The PDK used here is ASAP7 with modified .lib files: the timing, capacitance and power values were changed, while the .lef, .gds and wire RC files are unchanged. All results below are for the modified .lib, and differ from what the original PDK gives.

===== src/rtl/ring_counter_pkg.sv =====
`default_nettype none
// ============================================================================
// Module      : ring_counter_pkg
// Description : Shared constants and helpers for the multi-mode ring counter
// Revision    : 1.0 - initial release
// ============================================================================
package ring_counter_pkg;

  localparam logic MODE_RING    = 1'b0;
  localparam logic MODE_JOHNSON = 1'b1;

  localparam logic DIR_LSB = 1'b0;
  localparam logic DIR_MSB = 1'b1;

  // Phase index must cover the longest period (Johnson, 2*W steps)
  function automatic int phase_width(input int w);
    return $clog2(2 * w);
  endfunction

endpackage
`default_nettype wire


===== src/rtl/ring_legal_check.sv =====
`default_nettype none
// ============================================================================
// Module      : ring_legal_check
// Description : Combinational legality test of a counter state for the
//               selected mode (one-hot for ring, thermometer for Johnson)
// Revision    : 1.0 - initial release
// ============================================================================
module ring_legal_check
  import ring_counter_pkg::*;
#(
  parameter int WIDTH = 4
) (
  input  logic [WIDTH-1:0] state,
  input  logic             mode,
  output logic             legal
);

  // Marks every position where two neighbouring bits differ
  logic [WIDTH-2:0] edge_bits;

  assign edge_bits = state[WIDTH-1:1] ^ state[WIDTH-2:0];

  // Ring states are one-hot; Johnson states have at most one 0/1 boundary
  always_comb begin
    legal = 1'b0;
    if (mode == MODE_RING) begin
      legal = ($countones(state) == 1);
    end else begin
      legal = ($countones(edge_bits) <= 1);
    end
  end

endmodule
`default_nettype wire


===== src/rtl/ring_counter_multi.sv =====
`default_nettype none
// ============================================================================
// Module      : ring_counter_multi
// Description : Parametrised ring / Johnson counter with run-time mode and
//               direction select, enable, parallel load, illegal-state
//               detection with optional self-correction, wrap pulse and
//               phase index
// Revision    : 1.0 - initial release
// ============================================================================
module ring_counter_multi
  import ring_counter_pkg::*;
#(
  parameter int               WIDTH       = 4,
  parameter logic [WIDTH-1:0] INIT        = {1'b1, {(WIDTH-1){1'b0}}},
  parameter bit               AUTOCORRECT = 1'b1,
  localparam int              PW          = phase_width(WIDTH)
) (
  input  logic             clk,
  input  logic             rst,
  input  logic             en,
  input  logic             load,
  input  logic [WIDTH-1:0] D,
  input  logic             mode,
  input  logic             dir,
  output logic [WIDTH-1:0] Qn,
  output logic [PW-1:0]    phase,
  output logic             wrap,
  output logic             illegal
);

  localparam logic [PW-1:0] LAST_RING    = PW'(WIDTH - 1);
  localparam logic [PW-1:0] LAST_JOHNSON = PW'(2 * WIDTH - 1);

  logic [WIDTH-1:0] qn_q, qn_d;
  logic [WIDTH-1:0] origin_q, origin_d;
  logic [PW-1:0]    phase_q, phase_d;
  logic             wrap_q, wrap_d;
  logic             prev_mode_q, prev_mode_d;

  logic             legal;
  logic             mode_change;
  logic [WIDTH-1:0] base_origin;
  logic [PW-1:0]    base_phase;
  logic [PW-1:0]    phase_last;
  logic [WIDTH-1:0] shifted;
  logic [WIDTH-1:0] target;

  ring_legal_check #(
    .WIDTH (WIDTH)
  ) u_legal (
    .state (qn_q),
    .mode  (mode),
    .legal (legal)
  );

  assign illegal = ~legal;

  // Mode-change rebase plus the shifted candidate for each mode/direction
  always_comb begin
    mode_change = (mode != prev_mode_q);
    // A mode switch restarts the phase count from the current state
    base_origin = mode_change ? qn_q : origin_q;
    base_phase  = mode_change ? '0   : phase_q;
    phase_last  = (mode == MODE_JOHNSON) ? LAST_JOHNSON : LAST_RING;
    target      = (mode == MODE_JOHNSON) ? '0 : INIT;
    shifted     = qn_q;
    case ({mode, dir})
      {MODE_RING,    DIR_LSB}: shifted = {qn_q[0], qn_q[WIDTH-1:1]};
      {MODE_RING,    DIR_MSB}: shifted = {qn_q[WIDTH-2:0], qn_q[WIDTH-1]};
      {MODE_JOHNSON, DIR_LSB}: shifted = {~qn_q[0], qn_q[WIDTH-1:1]};
      {MODE_JOHNSON, DIR_MSB}: shifted = {qn_q[WIDTH-2:0], ~qn_q[WIDTH-1]};
      default:                 shifted = qn_q;
    endcase
  end

  // Next state: load > correction > enabled shift > hold
  always_comb begin
    qn_d        = qn_q;
    origin_d    = base_origin;
    phase_d     = base_phase;
    wrap_d      = 1'b0;
    prev_mode_d = mode;
    if (load) begin
      qn_d     = D;
      origin_d = D;
      phase_d  = '0;
    end else if (AUTOCORRECT && en && illegal) begin
      qn_d     = target;
      origin_d = target;
      phase_d  = '0;
    end else if (en) begin
      qn_d    = shifted;
      phase_d = (base_phase == phase_last) ? '0 : base_phase + PW'(1);
      wrap_d  = (shifted == base_origin);
    end
  end

  // State registers with asynchronous active-low reset
  always_ff @(posedge clk or negedge rst) begin
    if (!rst) begin
      qn_q        <= INIT;
      origin_q    <= INIT;
      phase_q     <= '0;
      wrap_q      <= 1'b0;
      prev_mode_q <= MODE_RING;
    end else begin
      qn_q        <= qn_d;
      origin_q    <= origin_d;
      phase_q     <= phase_d;
      wrap_q      <= wrap_d;
      prev_mode_q <= prev_mode_d;
    end
  end

  assign Qn    = qn_q;
  assign phase = phase_q;
  assign wrap  = wrap_q;

endmodule
`default_nettype wire


===== config.mk =====
export PLATFORM = asap7
export DESIGN_NAME = ring_counter_multi
export DESIGN_NICKNAME = d
export VERILOG_FILES = /design/src/rtl/ring_counter_pkg.sv /design/src/rtl/ring_legal_check.sv /design/src/rtl/ring_counter_multi.sv
export SDC_FILE = /design/constraint.sdc
export NUM_CORES = 1
export LEC_CHECK = 0
export ABC_AREA = 1
export BC_NLDM_LIB_FILES = /design/modified/asap7sc7p5t_AO_RVT_FF_nldm_211120.lib /design/modified/asap7sc7p5t_INVBUF_RVT_FF_nldm_220122.lib /design/modified/asap7sc7p5t_OA_RVT_FF_nldm_211120.lib /design/modified/asap7sc7p5t_SIMPLE_RVT_FF_nldm_211120.lib /design/modified/asap7sc7p5t_SEQ_RVT_FF_nldm_220123.lib
export BUFFER_PORTS_ARGS = -buffer_cell BUFx2_ASAP7_75t_R
export CAP_MARGIN = 10
export CORE_AREA = 2 2 7.7 7.9
export CORNER = BC
export CTS_BUF_LIST = BUFx16f_ASAP7_75t_R
export CTS_CLUSTER_DIAMETER = 8
export CTS_CLUSTER_SIZE = 30
export DETAILED_ROUTE_END_ITERATION = 6
export DIE_AREA = 0 0 9.7 9.9
export GPL_TIMING_DRIVEN = 0
export PLACE_DENSITY = 0.79
export SYNTH_ARGS = -nofsm -noshare
export SYNTH_HDL_FRONTEND = slang
export SYNTH_SLANG_ARGS = --single-unit

===== constraint.sdc =====
# times in ps, capacitances in fF
create_clock -name clk -period 145 [get_ports clk]
set_input_delay 0 -clock clk [delete_from_list [all_inputs] [get_ports clk]]
set_output_delay 0 -clock clk [all_outputs]
set_load 1 [all_outputs]

===== asap7_excerpts/config.mk =====
# Excerpt of asap7/config.mk
# A value set with ?= is a default, which the design's own settings replace.
export DONT_USE_CELLS          = *x1p*_ASAP7* *xp*_ASAP7*
export DONT_USE_CELLS          += SDF* ICG*
export PLACE_DENSITY ?= 0.60
export MIN_ROUTING_LAYER       ?= M2
export MIN_CLK_ROUTING_LAYER   ?= M4
export MAX_ROUTING_LAYER       ?= M7

===== asap7_excerpts/tech.lef =====
# Excerpt of asap7/lef/asap7_tech_1x_201209.lef
LAYER M1
  TYPE ROUTING ;
  DIRECTION VERTICAL ;
  PITCH 0.036 ;
  WIDTH 0.018 ;
END M1
LAYER M2
  TYPE ROUTING ;
  DIRECTION HORIZONTAL ;
  WIDTH 0.018 ;
  PITCH 0.045 0.036 ;
END M2
LAYER M3
  TYPE ROUTING ;
  DIRECTION VERTICAL ;
  PITCH 0.036 ;
  WIDTH 0.018 ;
END M3
LAYER M4
  TYPE ROUTING ;
  DIRECTION HORIZONTAL ;
  PITCH 0.048 ;
  WIDTH 0.024 ;
END M4
LAYER M5
  TYPE ROUTING ;
  DIRECTION VERTICAL ;
  PITCH 0.048 ;
  WIDTH 0.024 ;
END M5
LAYER M6
  TYPE ROUTING ;
  DIRECTION HORIZONTAL ;
  PITCH 0.064 ;
  WIDTH 0.032 ;
END M6
LAYER M7
  TYPE ROUTING ;
  DIRECTION VERTICAL ;
  PITCH 0.064 ;
  WIDTH 0.032 ;
  TYPE ROUTING ;
  DIRECTION VERTICAL ;
END M7
# Excerpt of asap7/lef/asap7sc7p5t_28_R_1x_220121a.lef
SITE asap7sc7p5t
  CLASS CORE ;
  SIZE 0.054 BY 0.270 ;
END asap7sc7p5t

===== asap7_excerpts/setRC.tcl =====
# Excerpt of asap7/setRC.tcl
# kohm/um and fF/um, for estimates until the routed wires are extracted.
set_layer_rc -layer M2 -resistance 4.62311E-02 -capacitance 1.84542E-01
set_layer_rc -layer M3 -resistance 3.63251E-02 -capacitance 1.53955E-01
set_layer_rc -layer M4 -resistance 2.03083E-02 -capacitance 1.89434E-01
set_layer_rc -layer M5 -resistance 1.93005E-02 -capacitance 1.71593E-01
set_layer_rc -layer M6 -resistance 1.18619E-02 -capacitance 1.76146E-01
set_layer_rc -layer M7 -resistance 1.25311E-02 -capacitance 1.47030E-01
set_wire_rc -signal -resistance 3.23151E-02 -capacitance 1.73323E-01
set_wire_rc -clock -resistance 5.13971E-02 -capacitance 1.44549E-01

===== asap7_excerpts/modified/cells.lib =====
/* Modified .lib (not the original ASAP7 values) */
/* Excerpt of the modified library that the flow read. It holds, for a selection of cell families,
   the type with the most total area after synthesis of the first run. It also covers part of the
   worst setup path after layout of the first run. Some of that path's arcs have their delay table,
   with only the index points near the path's slews and loads. Further tables are examples, with
   their first few index points only. All files have the units and conditions of the first.
   Everything else is left out. */
/* /design/modified/asap7sc7p5t_AO_RVT_FF_nldm_211120.lib (modified) */
library (asap7sc7p5t_AO_RVT_FF_nldm_211120) {
  delay_model : table_lookup;
  capacitive_load_unit (1,ff);
  leakage_power_unit : "1pW";
  time_unit : "1ps";
  voltage_unit : "1V";
  input_threshold_pct_fall : 50;
  input_threshold_pct_rise : 50;
  nom_voltage : 0.77;
  output_threshold_pct_fall : 50;
  output_threshold_pct_rise : 50;
  slew_lower_threshold_pct_fall : 10;
  slew_lower_threshold_pct_rise : 10;
  slew_upper_threshold_pct_fall : 90;
  slew_upper_threshold_pct_rise : 90;
  lu_table_template (delay_template_7x7_x1) {
    variable_1 : input_net_transition;
    variable_2 : total_output_net_capacitance;
  }
  cell (AO21x1_ASAP7_75t_R) {
    area : 0.08748;
    leakage_power () {
      value : 74.6337;
    }
    pin (Y) {
      direction : output;
      function : "(A1 * A2) + (B)";
      timing () {
        related_pin : "A1";
        timing_sense : positive_unate;
        timing_type : combinational;
        cell_rise (delay_template_7x7_x1) {
          index_1 ("5, 10, 20");
          index_2 ("0.72, 1.44, 2.88");
          values ( \
            "12.7977, 15.1586, 19.3874", \
            "13.709, 16.0737, 20.2968", \
            "15.2177, 17.6257, 21.8938" \
          );
        }
      }
    }
    pin (A1) {
      direction : input;
      capacitance : 0.601408;
      rise_capacitance : 0.601408;
      fall_capacitance : 0.593249;
    }
    pin (A2) {
      direction : input;
      capacitance : 0.615148;
      rise_capacitance : 0.615148;
      fall_capacitance : 0.614981;
    }
    pin (B) {
      direction : input;
      capacitance : 0.615429;
      rise_capacitance : 0.608013;
      fall_capacitance : 0.615429;
    }
  }
}
/* /design/modified/asap7sc7p5t_INVBUF_RVT_FF_nldm_220122.lib (modified) */
library (asap7sc7p5t_INVBUF_RVT_FF_nldm_211120) {
  lu_table_template (delay_template_7x7_x1) {
    variable_1 : input_net_transition;
    variable_2 : total_output_net_capacitance;
  }
  cell (BUFx2_ASAP7_75t_R) {
    area : 0.0729;
    pin (Y) {
      direction : output;
      function : "A";
      timing () {
        related_pin : "A";
        timing_sense : positive_unate;
        timing_type : combinational;
        cell_rise (delay_template_7x7_x1) {
          index_1 ("5, 10");
          index_2 ("1.44, 2.88, 5.76");
          values ( \
            "12.5763, 14.8429, 18.862", \
            "14.0875, 16.3483, 20.3698" \
          );
        }
      }
    }
    pin (A) {
      direction : input;
      capacitance : 0.663598;
      rise_capacitance : 0.663598;
      fall_capacitance : 0.663212;
    }
  }
  cell (BUFx6f_ASAP7_75t_R) {
    area : 0.1458;
    leakage_power () {
      value : 187.87;
    }
    pin (Y) {
      direction : output;
      function : "A";
    }
    pin (A) {
      direction : input;
      capacitance : 1.53313;
      rise_capacitance : 1.53313;
      fall_capacitance : 1.52906;
    }
  }
  cell (INVx1_ASAP7_75t_R) {
    area : 0.04374;
    leakage_power () {
      value : 22.179;
    }
    pin (Y) {
      direction : output;
      function : "!A";
      timing () {
        related_pin : "A";
        timing_sense : negative_unate;
        timing_type : combinational;
        cell_rise (delay_template_7x7_x1) {
          index_1 ("5, 10");
          index_2 ("0.72, 1.44");
          values ( \
            "2.77995, 3.83699", \
            "3.57106, 4.7371" \
          );
        }
      }
    }
    pin (A) {
      direction : input;
      capacitance : 0.772599;
      rise_capacitance : 0.772556;
      fall_capacitance : 0.772599;
    }
  }
}
/* /design/modified/asap7sc7p5t_OA_RVT_FF_nldm_211120.lib (modified) */
library (asap7sc7p5t_OA_RVT_FF_nldm_211120) {
  lu_table_template (delay_template_7x7_x1) {
    variable_1 : input_net_transition;
    variable_2 : total_output_net_capacitance;
  }
  power_lut_template (power_template_7x7_x1) {
    variable_1 : input_transition_time;
    variable_2 : total_output_net_capacitance;
  }
  cell (OAI21x1_ASAP7_75t_R) {
    area : 0.11664;
    leakage_power () {
      value : 54.9448;
    }
    pin (Y) {
      direction : output;
      function : "(!A1 * !A2) + (!B)";
      timing () {
        related_pin : "A1";
        timing_sense : negative_unate;
        timing_type : combinational;
        cell_rise (delay_template_7x7_x1) {
          index_1 ("5, 10, 20");
          index_2 ("0.72, 1.44, 2.88");
          values ( \
            "5.48935, 6.86883, 9.53784", \
            "6.57325, 7.93109, 10.6083", \
            "8.38217, 10.0616, 12.9294" \
          );
        }
      }
      internal_power () {
        related_pin : "B";
        when : "(!A1 * A2)";
        rise_power (power_template_7x7_x1) {
          index_1 ("5, 10, 20");
          index_2 ("0.72, 1.44, 2.88");
          values ( \
            "0.475231, 0.48442, 0.4972", \
            "0.464222, 0.469767, 0.481483", \
            "0.464353, 0.468561, 0.472946" \
          );
        }
      }
    }
    pin (A1) {
      direction : input;
      capacitance : 1.27639;
      rise_capacitance : 1.27639;
      fall_capacitance : 1.26167;
    }
    pin (A2) {
      direction : input;
      capacitance : 1.11129;
      rise_capacitance : 1.10994;
      fall_capacitance : 1.11129;
    }
    pin (B) {
      direction : input;
      capacitance : 1.42026;
      rise_capacitance : 1.41962;
      fall_capacitance : 1.42026;
    }
  }
}
/* /design/modified/asap7sc7p5t_SIMPLE_RVT_FF_nldm_211120.lib (modified) */
library (asap7sc7p5t_SIMPLE_RVT_FF_nldm_250407) {
  lu_table_template (delay_template_7x7) {
    variable_1 : input_net_transition;
    variable_2 : total_output_net_capacitance;
  }
  power_lut_template (power_template_7x7) {
    variable_1 : input_transition_time;
    variable_2 : total_output_net_capacitance;
  }
  cell (NAND2x1_ASAP7_75t_R) {
    area : 0.08748;
    cell_leakage_power : 77.4042;
    leakage_power () {
      value : 77.4042;
    }
    pin (Y) {
      direction : output;
      function : "(!A) + (!B)";
      internal_power () {
        related_pin : "B";
        rise_power (power_template_7x7) {
          index_1 ("5, 10, 20");
          index_2 ("0.72, 1.44, 2.88");
          values ( \
            "0.32374, 0.353953, 0.381596", \
            "0.29527, 0.321483, 0.351971", \
            "0.285205, 0.300886, 0.321924" \
          );
        }
      }
    }
    pin (A) {
      direction : input;
      capacitance : 1.43504;
      rise_capacitance : 1.43504;
      fall_capacitance : 1.39026;
    }
    pin (B) {
      direction : input;
      capacitance : 1.43713;
      rise_capacitance : 1.43499;
      fall_capacitance : 1.43713;
    }
  }
  cell (NAND2x2_ASAP7_75t_R) {
    area : 0.1458;
    pin (Y) {
      direction : output;
      function : "(!A) + (!B)";
      timing () {
        related_pin : "B";
        timing_sense : negative_unate;
        timing_type : combinational;
        cell_rise (delay_template_7x7) {
          index_1 ("5, 10, 20");
          index_2 ("5.76, 11.52");
          values ( \
            "6.83821, 11.0923", \
            "7.72833, 12.0108", \
            "9.5799, 13.8765" \
          );
        }
      }
    }
    pin (A) {
      direction : input;
      capacitance : 2.79179;
      rise_capacitance : 2.79179;
      fall_capacitance : 2.70813;
    }
    pin (B) {
      direction : input;
      capacitance : 2.95494;
      rise_capacitance : 2.94987;
      fall_capacitance : 2.95494;
    }
  }
  cell (NOR2x1_ASAP7_75t_R) {
    area : 0.08748;
    cell_leakage_power : 56.4237;
    leakage_power () {
      value : 56.4237;
    }
    pin (Y) {
      direction : output;
      function : "(!A * !B)";
      timing () {
        related_pin : "A";
        timing_sense : negative_unate;
        timing_type : combinational;
        cell_rise (delay_template_7x7) {
          index_1 ("5, 10, 20");
          index_2 ("0.72, 1.44");
          values ( \
            "5.62883, 7.19599", \
            "6.63989, 8.25707", \
            "7.94246, 9.87059" \
          );
        }
      }
    }
    pin (A) {
      direction : input;
      capacitance : 1.34001;
      rise_capacitance : 1.29488;
      fall_capacitance : 1.34001;
    }
    pin (B) {
      direction : input;
      capacitance : 1.35815;
      rise_capacitance : 1.35815;
      fall_capacitance : 1.35574;
    }
  }
  cell (OR2x2_ASAP7_75t_R) {
    area : 0.08748;
    cell_leakage_power : 67.2834;
    leakage_power () {
      value : 67.2834;
    }
    pin (Y) {
      direction : output;
      function : "(A) + (B)";
      timing () {
        related_pin : "A";
        timing_sense : positive_unate;
        timing_type : combinational;
        cell_rise (delay_template_7x7) {
          index_1 ("5, 10");
          index_2 ("1.44, 2.88");
          values ( \
            "8.14171, 9.48423", \
            "9.03131, 10.3704" \
          );
        }
      }
    }
    pin (A) {
      direction : input;
      capacitance : 0.597084;
      rise_capacitance : 0.583971;
      fall_capacitance : 0.597084;
    }
    pin (B) {
      direction : input;
      capacitance : 0.594924;
      rise_capacitance : 0.594924;
      fall_capacitance : 0.59433;
    }
  }
  cell (TIEHIx1_ASAP7_75t_R) {
    area : 0.04374;
    cell_leakage_power : 0.484314;
    leakage_power () {
      value : 0.484314;
    }
    pin (H) {
      direction : output;
      function : "1";
    }
  }
  cell (XOR2x2_ASAP7_75t_R) {
    area : 0.16038;
    cell_leakage_power : 123.022;
    leakage_power () {
      value : 123.022;
    }
    pin (Y) {
      direction : output;
      function : "(A * !B) + (!A * B)";
      timing () {
        related_pin : "A";
        timing_sense : non_unate;
        timing_type : combinational;
        cell_rise (delay_template_7x7) {
          index_1 ("10, 20, 40");
          index_2 ("2.88, 5.76, 11.52");
          values ( \
            "26.2132, 30.4603, 38.1077", \
            "28.6785, 32.9283, 40.5777", \
            "32.3009, 36.5399, 44.1803" \
          );
        }
      }
    }
    pin (A) {
      direction : input;
      capacitance : 1.3842;
      rise_capacitance : 1.27702;
      fall_capacitance : 1.3842;
    }
    pin (B) {
      direction : input;
      capacitance : 1.50362;
      rise_capacitance : 1.50362;
      fall_capacitance : 1.49453;
    }
  }
}
/* /design/modified/asap7sc7p5t_SEQ_RVT_FF_nldm_220123.lib (modified) */
library (asap7sc7p5t_SEQ_RVT_FF_nldm_220123) {
  lu_table_template (delay_template_7x7) {
    variable_1 : input_net_transition;
    variable_2 : total_output_net_capacitance;
  }
  power_lut_template (passive_power_template_7x1) {
    variable_1 : input_transition_time;
  }
  cell (DFFASRHQNx1_ASAP7_75t_R) {
    area : 0.37908;
    leakage_power () {
      value : 224.992;
    }
    pin (QN) {
      direction : output;
      function : "IQN";
      timing () {
        related_pin : "CLK";
        timing_sense : non_unate;
        timing_type : rising_edge;
        cell_fall (delay_template_7x7) {
          index_1 ("5, 10");
          index_2 ("2.88, 5.76, 11.52");
          values ( \
            "43.4836, 52.4426, 66.8909", \
            "44.9139, 53.8702, 68.3179" \
          );
        }
      }
    }
    pin (CLK) {
      direction : input;
      capacitance : 0.558499;
      rise_capacitance : 0.558499;
      fall_capacitance : 0.558283;
      internal_power () {
        when : "(!D * !RESETN * !SETN * !QN)";
        rise_power (passive_power_template_7x1) {
          index_1 ("5, 10, 20");
          values ( \
            "0.63555, 0.626354, 0.617447" \
          );
        }
      }
    }
    pin (D) {
      direction : input;
      capacitance : 0.692006;
      rise_capacitance : 0.692006;
      fall_capacitance : 0.688767;
    }
    pin (RESETN) {
      direction : input;
      capacitance : 0.891229;
      rise_capacitance : 0.891229;
      fall_capacitance : 0.888336;
    }
    pin (SETN) {
      direction : input;
      capacitance : 1.29255;
      rise_capacitance : 1.28994;
      fall_capacitance : 1.29255;
    }
    ff (IQN,IQNN) {
      clear : "!SETN";
      clocked_on : "CLK";
      next_state : "!D";
      preset : "!RESETN";
    }
  }
}

Results with the modified .lib:
# Yosys cells after proc, flatten, opt, wreduce, memory -nomap -nowiden
# Cells that the tools add are included.
dict set report totals {
  ff_bits 13
  output_inout_bits 9
  romBits 0
  mem_bits_rw 0
  n_memories 0
  elab_cells 44
  latchBits 0
}
dict set report classes {
  div_mod_pow 0
  shifts 0
  multipliers 0
  n_reduce_logical 3
  add_sub_neg 6
  magnitude_cmp 1
  n_bitwise 4
  mux 18
  n_eq_ne 7
}
# op count
set ops {}
lappend ops {{$add 32x1->32} 1}
lappend ops {{$add 32x32->32} 1}
lappend ops {{$eq 32x2->1 const B} 1}
lappend ops {{$le 32x2->1 const B} 1}
lappend ops {{$mux 4} 7}
lappend ops {{$mux 3} 6}
lappend ops {{$pmux 4 s4} 1}
lappend ops {{$add 1x1->2} 3}
lappend ops {{$eq 2x2->1 const B} 2}
lappend ops {{$eq 4x4->1} 1}
lappend ops {{$mux 1} 4}
lappend ops {{$add 3x1->3 const B} 1}
lappend ops {{$eq 3x3->1} 1}
lappend ops {{$not 1->1} 3}
lappend ops {{$reduce_bool 3->1} 1}
lappend ops {{$xor 3x3->3} 1}
lappend ops {{$eq 2x1->1 const B} 1}
lappend ops {{$logic_not 2->1} 1}
lappend ops {{$logic_and 1x1->1} 1}
lappend ops {{$ne 1x1->1} 1}

# Longest topological paths before layout
# Gate-level depths: netlist of the first run.
dict set report depth {
  ltp_word 9
  depth_mapped 12
  ltp_nobuf 11
}

# Cells and area by module
# A second synthesis of the first run with hierarchy kept.
dict set report unflattened {
  hier_cells 154
  hier_area_um2 17.059
}
# module instances seq_area_each_um2 cells_each area_each_um2
set modules_own_cells {}
lappend modules_own_cells {ring_counter_multi 1 4.928 134 15.149}
lappend modules_own_cells {ring_legal_check 1 0.000 20 1.910}

# Worst setup path after synthesis of the first run
# Ideal clock, no wire load.
dict set report synth_path {
  kind {reg2reg}
  from {reg qn_q[2], in the netlist Qn[2]}
  to {reg phase_q[1], in the netlist phase[1]}
  required_ps 131.7
  path_buffers 0
  setup_slack_ps 3.4
  path_stages_with_launch 12
  t_arrival_ps 128.3
  setup_time_ps 13.3
  path_cell_list {DFFASRHQNx1 -> INVx2 -> NAND2x2 -> NAND2x2 -> NAND2x2 -> NAND2x1 -> NAND2x2 -> NAND3x1 -> NAND2x2 -> INVx2 -> NAND3x1 -> INVx2}
}
dict set report synth_via {
  elab_chain_cells 9
  elab_cells_between_ends 12
}
# element line
set synth_rtl {}
lappend synth_rtl {{from (decl)} ring_counter_multi.sv:34} ;# logic [WIDTH-1:0] qn_q, qn_d;
lappend synth_rtl {{from (signal assigned)} ring_counter_multi.sv:107} ;# qn_q <= qn_d;
lappend synth_rtl {{$xor 3x3->3} ring_legal_check.sv:21} ;# assign edge_bits = state[WIDTH-1:1] ^ state[WIDTH-2:0];
lappend synth_rtl {{$add 1x1->2 (implied by the code)} ring_legal_check.sv:29} ;# legal = ($countones(edge_bits) <= 1);
lappend synth_rtl {{$add 32x1->32 (implied by the code)} ring_legal_check.sv:29}
lappend synth_rtl {{$le 32x2->1} ring_legal_check.sv:29}
lappend synth_rtl {{$mux 1 *} ring_legal_check.sv:26} ;# if (mode == MODE_RING) begin
lappend synth_rtl {{$not 1->1 *} ring_counter_multi.sv:56} ;# assign illegal = ~legal;
lappend synth_rtl {{$logic_and 1x1->1 *} ring_counter_multi.sv:87} ;# end else if (AUTOCORRECT && en && illegal) begin
lappend synth_rtl {{$mux 3 *} ring_counter_multi.sv:87}
lappend synth_rtl {{$mux 3 *} ring_counter_multi.sv:83} ;# if (load) begin
lappend synth_rtl {{via phase_d[1]} ring_counter_multi.sv:36} ;# logic [PW-1:0] phase_q, phase_d;
lappend synth_rtl {{to (signal assigned)} ring_counter_multi.sv:109} ;# phase_q <= phase_d;
lappend synth_rtl {{to (decl)} ring_counter_multi.sv:36}
# Mark *: on every way through the listed nets, which the timed path passes. The rest lies on a longest branch.
# A chain may end at the register's enable or synchronous reset.

# Worst setup path after layout of the first run
dict set report layout_path {
  from {reg qn_q[2], in the netlist Qn[2]}
  to {out illegal}
}
dict set report layout_via {
  elab_chain_cells 6
  elab_cells_between_ends 9
}
# element line
set layout_rtl {}
lappend layout_rtl {{$xor 3x3->3} ring_legal_check.sv:21}
lappend layout_rtl {{$add 1x1->2 (implied by the code)} ring_legal_check.sv:29}
lappend layout_rtl {{$add 32x1->32 (implied by the code)} ring_legal_check.sv:29}
lappend layout_rtl {{$le 32x2->1} ring_legal_check.sv:29}
lappend layout_rtl {{$mux 1 *} ring_legal_check.sv:26}
lappend layout_rtl {{$not 1->1 *} ring_counter_multi.sv:56}
lappend layout_rtl {{to (decl)} ring_counter_multi.sv:28} ;# output logic illegal
# Mark *: on every way between the ends. The rest lies on a longest branch, timed or not.

# Use of the excerpt's cells after synthesis of the first run
# cell_type count area_um2
set synth_cell_usage {}
lappend synth_cell_usage {DFFASRHQNx1 13 4.928}
lappend synth_cell_usage {NAND2x1 29 2.537}
lappend synth_cell_usage {OAI21x1 15 1.750}
lappend synth_cell_usage {NAND2x2 9 1.312}
lappend synth_cell_usage {INVx1 28 1.225}
lappend synth_cell_usage {AO21x1 8 0.700}
lappend synth_cell_usage {BUFx6f 4 0.583}
lappend synth_cell_usage {NOR2x1 6 0.525}
lappend synth_cell_usage {OR2x2 2 0.175}
lappend synth_cell_usage {XOR2x2 1 0.160}
lappend synth_cell_usage {BUFx2 2 0.146}
lappend synth_cell_usage {TIEHIx1 1 0.044}
lappend synth_cell_usage {{types not in the excerpt (11)} 31 3.251}
lappend synth_cell_usage {{all cells} 149 17.336}

# Slew, load and delay along the final worst setup path of the first run
# With extracted wires. A load is pins plus wire; the timer also models wire resistance, so a delay can differ from the table's value at that load.
dict set report layout_launch {
  kind {reg2out}
  launch_clk_at_ps 27.1
}
# cell_type arc edges input_wire_delay_ps input_transition_ps fanout output_load_fF cell_delay_ps out_arrival_ps
set layout_arcs {}
lappend layout_arcs {DFFASRHQNx1 CLK->QN rise->fall 0.0 6.8 4 5.94 53.2 80.3}
lappend layout_arcs {XOR2x2 A->Y fall->rise 0.6 39.7 1 3.21 32.6 113.4}
lappend layout_arcs {NAND2x2 B->Y rise->fall 0.4 14.2 1 3.09 5.0 118.8}
lappend layout_arcs {NAND2x2 B->Y fall->rise 0.3 6.7 2 7.01 7.7 126.7}
lappend layout_arcs {NAND2x2 B->Y rise->fall 0.8 15.1 4 4.35 5.8 133.4}
lappend layout_arcs {INVx1 A->Y fall->rise 0.3 8.9 1 0.87 3.6 137.3}
lappend layout_arcs {BUFx2 A->Y rise->rise 0.1 4.3 1 1.17 11.9 149.3}
dict set report layout_capture {
  t_arrival_ps 149.4
  required_ps 145.0
  setup_slack_ps -4.4
}

Results with the modified .lib:
==> results of run 1 <==
routing by layer:
| layer | part of all wire [%] | wire length [µm] |
|---|---|---|
| M2 | 33 | 116 |
| M3 | 54 | 186 |
| M4 | 7.5 | 26 |
| M5 | 4.9 | 17 |
| M6 | 0 | 0 |
| M7 | 0 | 0 |
timing repair:
action	CTS	global route
endpoints found under the setup margin	4	9
hold endpoints to repair	19	0
gates resized for setup	1	2
setup buffers	1	3
hold buffers	19	0
pin swaps	0	4
kinds of logic after synthesis:
kind of cell	Yosys count	synth area share, %
flops	13	28.4
xor+xnor	1	0.925
compound gates	29	17.7
simple gates	59	36.7
other cells	1	0.252
buf+inv	46	16.1
synth_stat cells (all sizes together):
cell and number:
AO21 11, BUF 6, DFFASRHQN 13, INV 40
NAND2 38, NAND3 8, NOR2 7, OA21 3
OAI21 15, OR2 2, OR3 3, OR4 1
TIEHI 1, XOR2 1
metrics by stage:
step / setup TNS, ps / utilization, % / setup WS [ps] / instance area [µm²] / power (mW)
after floorplan: 0 / - / 3.43 / 17.9 / 0.454
after CTS: -11.0 / 71.6 / -3.30 / 22.8 / 0.915
after detailed placement: -13.7 / 63.6 / -4.71 / 20.3 / 0.496
final: -6.47 / 73.2 / -4.40 / 23.3 / 0.931
after global routing: -26.5 / 73.2 / -7.38 / 23.3 / 0.949
after global placement: -7.69 / 63.6 / -2.75 / 20.3 / 0.492
state kept, by name (all words and copies together), names as in the netlist:
| name | cells |
|---|---|
| origin_q | 4 |
| wrap | 1 |
| prev_mode_q | 1 |
| phase | 3 |
| Qn | 4 |
report_power, final:
| part | switching, mW | total, mW | internal [mW] |
|---|---|---|---|
| Clock | 0.0692 | 0.395 | 0.326 |
| Sequential | 0.00848 | 0.223 | 0.215 |
| Combinational | 0.169 | 0.313 | 0.144 |
| Total | 0.247 | 0.931 | 0.684 |
area by class of cell:
cell class,count,area [µm²]
multi-input cells,89,9.83
fillers,159,8.54
plain buffers,6,0.729
tie cells,13,0.569
repair buffers,39,2.96
clock inverters,1,0.0437
inverters,40,2.06
flip-flops and latches,13,4.93
well taps,42,1.22
clock buffers,3,0.962
how the worst max path moves through the flow:
stage,end,slack (ps),startpoint,depth (start not counted)
finish,illegal,-4,Qn[2],6
global route,illegal,-7,Qn[1],7
CTS,phase[1],-3,Qn[0],10
floorplan,phase[1],3,Qn[2],11
detailed placement,phase[1],-5,Qn[2],11
global placement,phase[1],-3,Qn[2],11
worst reg2reg max path, stage delays in order, from the launching register on:
cell,delay (ps)
DFFASRHQNx1,39
BUFx6f,18
BUFx6f,15
NAND2x1,4
INVx1,3
OAI21x1,7
OAI21x1,9
OR2x2,11
NAND2x1,4
INVx1,3
OR3x2,14
NOR2x2,6
==> run summary, run 1 <==
IO buf count - 16
Clock-pin slew on the worst setup and hold paths - 7 ps
Largest net degree at the start of global routing - 14
Number of diodes - 0
Starting DRT DRC Count - 22
Slew Limit Fails - 0
I/O pin count - 19
Crit path top cell by count - NAND2x2
Slew margin rel. - 84.6%
M4 Usage GRT - 1.14%
Syn Area/Cell - 0.116 µm²
# rows - 21
Synth cell types - 23
Total GRT Usage - 4.45%
Failing checks - setup timing
Number of max-cap violations - 0
Placed Cells - 219
Synth Cell Area - 17.3 µm²
Total Wirelength - 347 µm
Worst-Skew Late Latency - 28 ps
Global Route M2 Usage - 8.97%
Die Span Y - 9.90 µm
Delay of the slowest critical-path stage - 53 ps
Clock root buffer - BUFx16f
Total grt overflow - 0
Peak VDD IR - 0.0257 V
Core area - 31.8 µm²
Post-DRT Antenna Nets - 0
Share of layout cells above drive strength 1 - 40.7%
Most common cell after layout, fill and taps aside - BUFx2
Cell taking the most area after synthesis - DFFASRHQNx1
Layout area overhead - 34.4%
First-pass DRT Iterations - 4
Post-synthesis sequential area ratio - 28.4%
Setup CP Type - reg2out
Initial Util - 54.4%
Die area - 96.0 µm²
CP max FO - 4
CP top delay family - flip-flops
Dpl hpwl - 266 µm
Outcome - complete, but fails checks
Slowest cell on crit path - DFFASRHQNx1
Vias after detailed routing - 1,353
Worst slew pin tran - 49.2 ps
Final cell count without fillers - 246
Top cells by area, synth - DFFASRHQNx1 (28%), NAND2x1 (15%), OAI21x1 (10%)
Pwr per Cell Area - 40,000 nW/µm²
CTS tree - built
Placer congestion estimate - 0.481
CTS sink count - 13
R2R Path End - wrap
Die W - 9.70 µm
M3 usage - 9.80%
Arrival @ worst endpoint - 149 ps
Layout Nets - 215
Synth Register Bits - 13
Synth Warn # - 1
Maximum clock path buffer count - 2
DR WL/cell - 1.41 µm
Startpoint class of the critical path - register
Cell count after synthesis - 149
Worst r2r path cells - 11
Number of global-route vias before repair - 1,281
Required time of the critical path - 145 ps
Clock skew - 1.52 ps
Pleak - 11.8 nW
First-pass GRT wire length - 575 µm
Cells along the critical path - XOR2x2, NAND2x2, NAND2x2, NAND2x2, INVx1, BUFx2
Critical path buffers and inverters - 2
RSZ-0062 raised after global routing - yes
Final setup viols - 5
DRC - 0
Most used routing layer in global routing - M3
Number of H-tree levels - 1
Min Tclk post-route - 149 ps
Reg2reg start - Qn[3]
CTS Buf Count - 3
Via density - 5.50
Hold crit path type - in2async
Hold WS - 1.55 ps
Max frequency - 6690 MHz
Top cell type's share of synthesized area - 28.4%
CP Capture Type - output port
Final hold violations - 0
Worst reg-to-reg setup slack - -1 ps
Most frequent cells in the layout - BUFx2 (37), INVx1 (29), NAND2x1 (27), OAI21x1 (15)
Fin worst setup slack - -4.40 ps
Final period util - 103%
(Power assumes the default switching activity.)
==> run 2, diff against run 1 <==
--- a/config.mk
+++ b/config.mk
@@ -18,6 +18,7 @@
 export DIE_AREA = 0 0 9.7 9.9
 export GPL_TIMING_DRIVEN = 0
 export PLACE_DENSITY = 0.79
+export SKIP_CTS_REPAIR_TIMING = 1
 export SYNTH_ARGS = -nofsm -noshare
 export SYNTH_HDL_FRONTEND = slang
 export SYNTH_SLANG_ARGS = --single-unit
Results with the modified .lib:
==> run 2 against run 1 <==
Net effect:
- the run ends with hold timing, setup timing unresolved
- clock power is essentially flat
- design area is 0.19% higher
- die area did not move
- flip-flop and latch count unchanged
- sequential power hardly changed
- non-clock buffer count unchanged
- global-route usage fell by 0.28 points
- clock skew down 0.30 ps
- via count decreased by 2.6%
- critical endpoint unchanged
- largest power group unchanged
- highest routed layer unchanged
==> run summary, run 2 (same netlist as run 1, synthesis figures left out) <==
Worst Setup EP - illegal
Most frequent cells in the layout - BUFx2 (36), INVx1 (29), NAND2x1 (26), OAI21x1 (15)
CP max FO - 5 (+1)
Maximum clock path buffer count - 2 (unchanged)
Pwr per Cell Area - 39,900 nW/µm² (about the same)
RSZ-0062 raised after global routing - yes
Slew Limit Fails - 0 (unchanged)
I/O pin count - 19 (unchanged)
Peak VDD IR - 0.0267 V (+3.7%)
Final total power - 932 µW (+0.16%)
P_sw - 248 µW (+0.68%)
Worst reg-to-reg setup slack - -3 ps (-2 ps)
Part of the power in combinational logic - 33.6% (about the same)
Final hold violations - 1 (+1)
Total Wirelength - 348 µm (+0.29%)
Die Span Y - 9.90 µm (unchanged)
Placer congestion estimate - 0.481 (unchanged)
Total grt overflow - 0 (unchanged)
First-pass DRT Iterations - 3 (-1)
Worst Setup SP - Qn[1]
Reg power frac - 23.9% (about the same)
Clock skew - 1.22 ps (-0.299 ps)
Number of global-route vias before repair - 1,174 (-8.4%)
Clock-pin slew on the worst setup and hold paths - 7 ps (about the same)
Min Tclk post-route - 149 ps (-0.756 ps)
Outcome - complete, but fails checks
M3 Routed Length - 185 µm (-0.54%)
Core area - 31.8 µm² (unchanged)
Layout Nets - 215 (unchanged)
Largest net degree at the start of global routing - 14 (unchanged)
Hold crit path type - in2reg
Failing checks - hold timing, setup timing
Number of diodes - 0 (unchanged)
DR WL M4 - 25 µm (-3.8%)
First-pass GRT wire length - 535 µm (-7.0%)
Switching Share - 26.7% (+0.14 points)
Die W - 9.70 µm (unchanged)
Total GRT Usage - 4.17% (-0.28 points)
Initial Util - 54.4% (unchanged)
Pleak - 11.9 nW (+0.53%)
IO buf count - 16 (unchanged)
Hold WS - -0.247 ps (-1.79 ps)
Setup CP Type - reg2out
Worst-Skew Late Latency - 28 ps (about the same)
CTS tree - built
Worst r2r path cells - 11 (unchanged)
Starting DRT DRC Count - 26 (+18%)
Cell-internal power - 684 µW (about the same)
DR WL/cell - 1.41 µm (+0.29%)
Final cell count without fillers - 246 (unchanged)
CTS sink count - 13 (unchanged)
# rows - 21 (unchanged)
Max frequency - 6730 MHz (+0.51%)
Vias after detailed routing - 1,318 (-2.6%)
Placed inst area - 20.3 µm² (unchanged)
Worst slew pin tran - 48.3 ps (-0.895 ps)
CP Capture Type - output port
Length of routed wiring on M2 - 122 µm (+5.2%)
Place WS - -4.71 ps (unchanged)
Arrival @ worst endpoint - 149 ps (about the same)
Layout area overhead - 34.6%
Startpoint class of the critical path - register
Clock root buffer - BUFx16f
Final setup viols - 2 (-3)
Via density - 5.36 (-2.6%)
Post-DRT Antenna Nets - 0 (unchanged)
Power share of the clock group - 42.5% (about the same)
Die area - 96.0 µm² (unchanged)
Share of layout cells above drive strength 1 - 41.2% (+0.49 points)
Dpl hpwl - 266 µm (unchanged)
DRC - 0 (unchanged)
Final period util - 103% (-0.52 points)
R2R Path End - wrap
Number of H-tree levels - 1 (unchanged)
Fin worst setup slack - -3.65 ps (+0.756 ps)
Required time of the critical path - 145 ps (about the same)
Slew margin rel. - 84.9% (+0.28 points)
Number of max-cap violations - 0 (unchanged)
Cell area after layout - 23.3 µm² (+0.19%)
CTS Buf Count - 3 (unchanged)
Reg2reg start - Qn[3]
Setup TNS - -6.73 ps (-0.268 ps)
Placed Cells - 219 (unchanged)
Most common cell after layout, fill and taps aside - BUFx2
Post-layout util - 73.3% (+0.14 points)
==> run 2: power by group through the flow <==
| stage | sequential, mW | combinational, mW | clock, mW |
|---|---|---|---|
| 2_1_floorplan | 0.225 | 0.229 | 0 |
| 3_3_place_gp | 0.225 | 0.267 | 0 |
| 3_5_place_dp | 0.226 | 0.270 | 0 |
| 4_1_cts | 0.223 | 0.272 | 0.397 |
| 5_1_grt | 0.224 | 0.324 | 0.402 |
| 6_report | 0.223 | 0.313 | 0.396 |
==> run 2: worst min path at each step <==
stage,start,endpoint,slack (ps),cells past startpoint
after floorplan,rst,Qn[3],-24,0
after detailed placement,mode,prev_mode_q,4,1
after global routing,en,origin_q[3],0.6,4
final,en,origin_q[3],-0.2,4
after CTS,mode,prev_mode_q,-25,1
after global placement,mode,prev_mode_q,4,1
==> run 2: cell type report <==
| type | count | area, µm² |
|---|---|---|
| multi-input cells | 89 | 9.89 |
| flip-flops and latches | 13 | 4.93 |
| well taps | 42 | 1.22 |
| tie cells | 13 | 0.569 |
| inverters | 40 | 2.08 |
| repair buffers | 39 | 2.92 |
| fillers | 154 | 8.50 |
| plain buffers | 6 | 0.729 |
| clock inverters | 1 | 0.0437 |
| clock buffers | 3 | 0.962 |
==> run 2: metal layers <==
metal,vias up,part of all wire [%],track usage (%)
M6,0,0,0
M5,0,4.0,1.60
M4,19,7.2,1.26
M7,-,0,0
M2,700,35,8.53
M1,537,-,-
M3,62,53,8.79
==> run 2: worst max-delay path, cell delays in order, from the launching register on <==
cell	delay [ps]
DFFASRHQNx1	39
BUFx6f	19
XOR2x2	25
NAND2x1	6
NAND2x2	8
NAND2x2	6
INVx1	4
BUFx2	12
==> run 3, diff against run 2 <==
--- a/config.mk
+++ b/config.mk
@@ -5,19 +5,19 @@
 export SDC_FILE = /design/constraint.sdc
 export NUM_CORES = 1
 export LEC_CHECK = 0
-export ABC_AREA = 1
+export ABC_AREA = 0
 export BC_NLDM_LIB_FILES = /design/modified/asap7sc7p5t_AO_RVT_FF_nldm_211120.lib /design/modified/asap7sc7p5t_INVBUF_RVT_FF_nldm_220122.lib /design/modified/asap7sc7p5t_OA_RVT_FF_nldm_211120.lib /design/modified/asap7sc7p5t_SIMPLE_RVT_FF_nldm_211120.lib /design/modified/asap7sc7p5t_SEQ_RVT_FF_nldm_220123.lib
 export BUFFER_PORTS_ARGS = -buffer_cell BUFx2_ASAP7_75t_R
 export CAP_MARGIN = 10
-export CORE_AREA = 2 2 7.7 7.9
+export CORE_AREA = 2 2 7.2 7.4
 export CORNER = BC
 export CTS_BUF_LIST = BUFx16f_ASAP7_75t_R
 export CTS_CLUSTER_DIAMETER = 8
 export CTS_CLUSTER_SIZE = 30
 export DETAILED_ROUTE_END_ITERATION = 6
-export DIE_AREA = 0 0 9.7 9.9
+export DIE_AREA = 0 0 9.2 9.4
 export GPL_TIMING_DRIVEN = 0
-export PLACE_DENSITY = 0.79
+export PLACE_DENSITY = 0.8
 export SKIP_CTS_REPAIR_TIMING = 1
 export SYNTH_ARGS = -nofsm -noshare
 export SYNTH_HDL_FRONTEND = slang
Results with the modified .lib:
==> run 3 against run 2 <==
Net effect:
- the flow finishes with violations (setup timing)
- clock skew shrank 0.097 ps
- cell count shrank 22%
- count of clock-buffer cells in the layout did not move
- non-clock buffer count is 5 lower
- maximum frequency decreased by 16%
- routed wire length is 0.57% higher
- flip-flop and latch count is the same
- sequential power is 6% higher
- power shrank 0.44%
- worst setup slack worse by 28 ps
- worst hold slack better by 1.2 ps
==> run summary, run 3 <==
CTS sink count - 13 (unchanged)
Total grt overflow - 0 (unchanged)
Failing checks - setup timing
Synth Cell Area - 14.5 µm² (-16%)
DR WL/cell - 1.81 µm (+28%)
Slew Limit Fails - 0 (unchanged)
Startpoint class of the critical path - register
Cell taking the most area after synthesis - DFFASRHQNx1
# rows - 19 (-9.5%)
Starting DRT DRC Count - 5 (-81%)
Hold WS - 0.987 ps (+1.23 ps)
Maximum clock path buffer count - 2 (unchanged)
Final period util - 122% (+19 points)
Syn Area/Cell - 0.139 µm² (+20%)
Post-DRT Antenna Nets - 0 (unchanged)
Dpl hpwl - 252 µm (-5.2%)
Initial Util - 55.1% (+0.63 points)
Number of diodes - 0 (unchanged)
Clock root buffer - BUFx16f
Total GRT Usage - 4.80% (+0.62 points)
IO buf count - 17 (+1)
Setup TNS - -218 ps (-211 ps)
Count leader, synth - DFFASRHQNx1
Die W - 9.20 µm (-5.2%)
CTS Buf Count - 3 (unchanged)
Placed inst area - 17.4 µm² (-14%)
Final setup viols - 12 (+10)
Most common cell after layout, fill and taps aside - BUFx2
Number of H-tree levels - 1 (unchanged)
Post-synthesis sequential area ratio - 34.0% (+5.6 points)
Cell area after layout - 20.0 µm² (-14%)
Min Tclk post-route - 177 ps (+28.2 ps)
Top cells by area, synth - DFFASRHQNx1 (34%), AND2x2 (6.0%), AO21x1 (4.8%)
Top cell type's share of synthesized area - 34.0% (+5.6 points)
Layout Nets - 166 (-23%)
Arrival @ worst endpoint - 192 ps (+43 ps)
Total Wirelength - 350 µm (+0.57%)
CP max FO - 5 (unchanged)
Fill cell count - 122 (-21%)
Place WS - -29.9 ps (-25.2 ps)
Die area - 86.5 µm² (-9.9%)
Fin worst setup slack - -31.8 ps (-28.2 ps)
CTS tree - built
Number of max-cap violations - 0 (unchanged)
Vias after detailed routing - 1,187 (-9.9%)
Worst r2r path cells - 5 (-6)
Slew margin rel. - 85.3% (+0.43 points)
Cell count after synthesis - 104 (-30%)
Hold crit path type - in2async
Largest net degree at the start of global routing - 14 (unchanged)
Die Span Y - 9.40 µm (-5.1%)
First-pass DRT Iterations - 2 (-1)
Peak VDD IR - 0.0284 V (+6.5%)
Clock skew - 1.13 ps (-0.0971 ps)
Via density - 6.15 (+15%)
Async S/R FF share, synth - 100% (unchanged)
Pwr per Cell Area - 46,400 nW/µm² (+16%)
Synth Warn # - 1 (unchanged)
Reg2reg start - prev_mode_q
Worst Setup SP - prev_mode_q
Area of the multi-input gates - 8.44 µm² (-15%)
Synth cell types - 32 (+39%)
Outcome - complete, but fails checks
Max frequency - 5660 MHz (-16%)
I/O pin count - 19 (unchanged)
Most frequent cells in the layout - BUFx2 (30), DFFASRHQNx1 (13), TIEHIx1 (13), INVx1 (12), AND2x2 (9)
Register area - 4.93 µm² (unchanged)
Dominant synthesized flop cell - DFFASRHQNx1
Required time of the critical path - 160 ps (+15 ps)
Post-layout util - 76.0% (+2.7 points)
Core area - 26.3 µm² (-17%)
Placer congestion estimate - 0.485 (+0.87%)
Pleak - 9.09 nW (-23%)
Synth Register Bits - 13 (unchanged)
Final hold violations - 0 (-1)
DRC - 0 (unchanged)
Setup CP Type - reg2reg
Worst slew pin tran - 47.0 ps (-1.39 ps)
First-pass GRT wire length - 525 µm (-1.9%)
Top post-synthesis cells by count - DFFASRHQNx1 (13), INVx1 (12), AND2x2 (10)
RSZ-0062 raised after global routing - yes
Worst-Skew Late Latency - 28 ps (about the same)
CP Capture Type - register
Layout area overhead - 38.0%
Share of layout cells above drive strength 1 - 54.8% (+14 points)
Clock-pin slew on the worst setup and hold paths - 7 ps (about the same)
Number of global-route vias before repair - 1,064 (-9.4%)
[run 3: area by class of cell]
type	instances	area share (%)
clock inverter	1	0.219
tie	13	2.84
timing repair buffer	35	13.8
sequential	13	24.6
multi-input combinational	73	42.2
tap	38	5.54
clock buffer	3	4.81
inverter	12	2.70
buffer	5	3.28
[run 3: worst max-delay path, stage by stage (launching register included)]
cell and delay [ps]:
DFFASRHQNx1 50, XNOR2x1 27, AND2x2 18, AO21x2 21
XOR2x2 24, AND5x2 24
[run 3: worst paths after layout]
kind / endpoint / slack [ps]
worst max-delay path: wrap / -32
worst min-delay path: Qn[2] / 1
worst max register to register: wrap / -32
worst min register to register: phase[2] / 53
max in group asynchronous: Qn[3] / 118
min in group clk: origin_q[2] / 1
[run 3: power breakdown]
group / internal [mW] / total, mW / switching (mW)
clock network: 0.326 / 0.395 / 0.0692
logic: 0.195 / 0.298 / 0.103
registers: 0.224 / 0.236 / 0.0117
[run 3: logic make-up (layout without fill, tap and decap cells)]
family,after synthesis,count (layout),synth area share (%)
buffers and inverters,17,56,8.15
AND/OR/NAND/NOR,37,37,25.4
AO/OA/AOI/OAI,28,28,23.1
flip-flops,13,13,34.0
other,1,13,0.302
XOR/XNOR,8,8,9.05
[run 3: layer usage]
layer  up-vias  wire [µm]  share of wire, %  global-route usage [%]
M3          61        195                56                    10.9
M2         665        111                32                    8.74
M4          16         31               8.9                    1.79
M1         445          -                 -                       -
M6           0          0                 0                       0
M5           0         12               3.4                    1.66
M7           -          0                 0                       0
[run 3: stage by stage]
| stage | instances | power, mW |
|---|---|---|
| final | 193 | 0.928 |
| after global routing | 193 | 0.944 |
| after CTS | 175 | 0.881 |
| after detailed placement | 171 | 0.486 |
| after global placement | 171 | 0.483 |
| after floorplan | 116 | 0.442 |
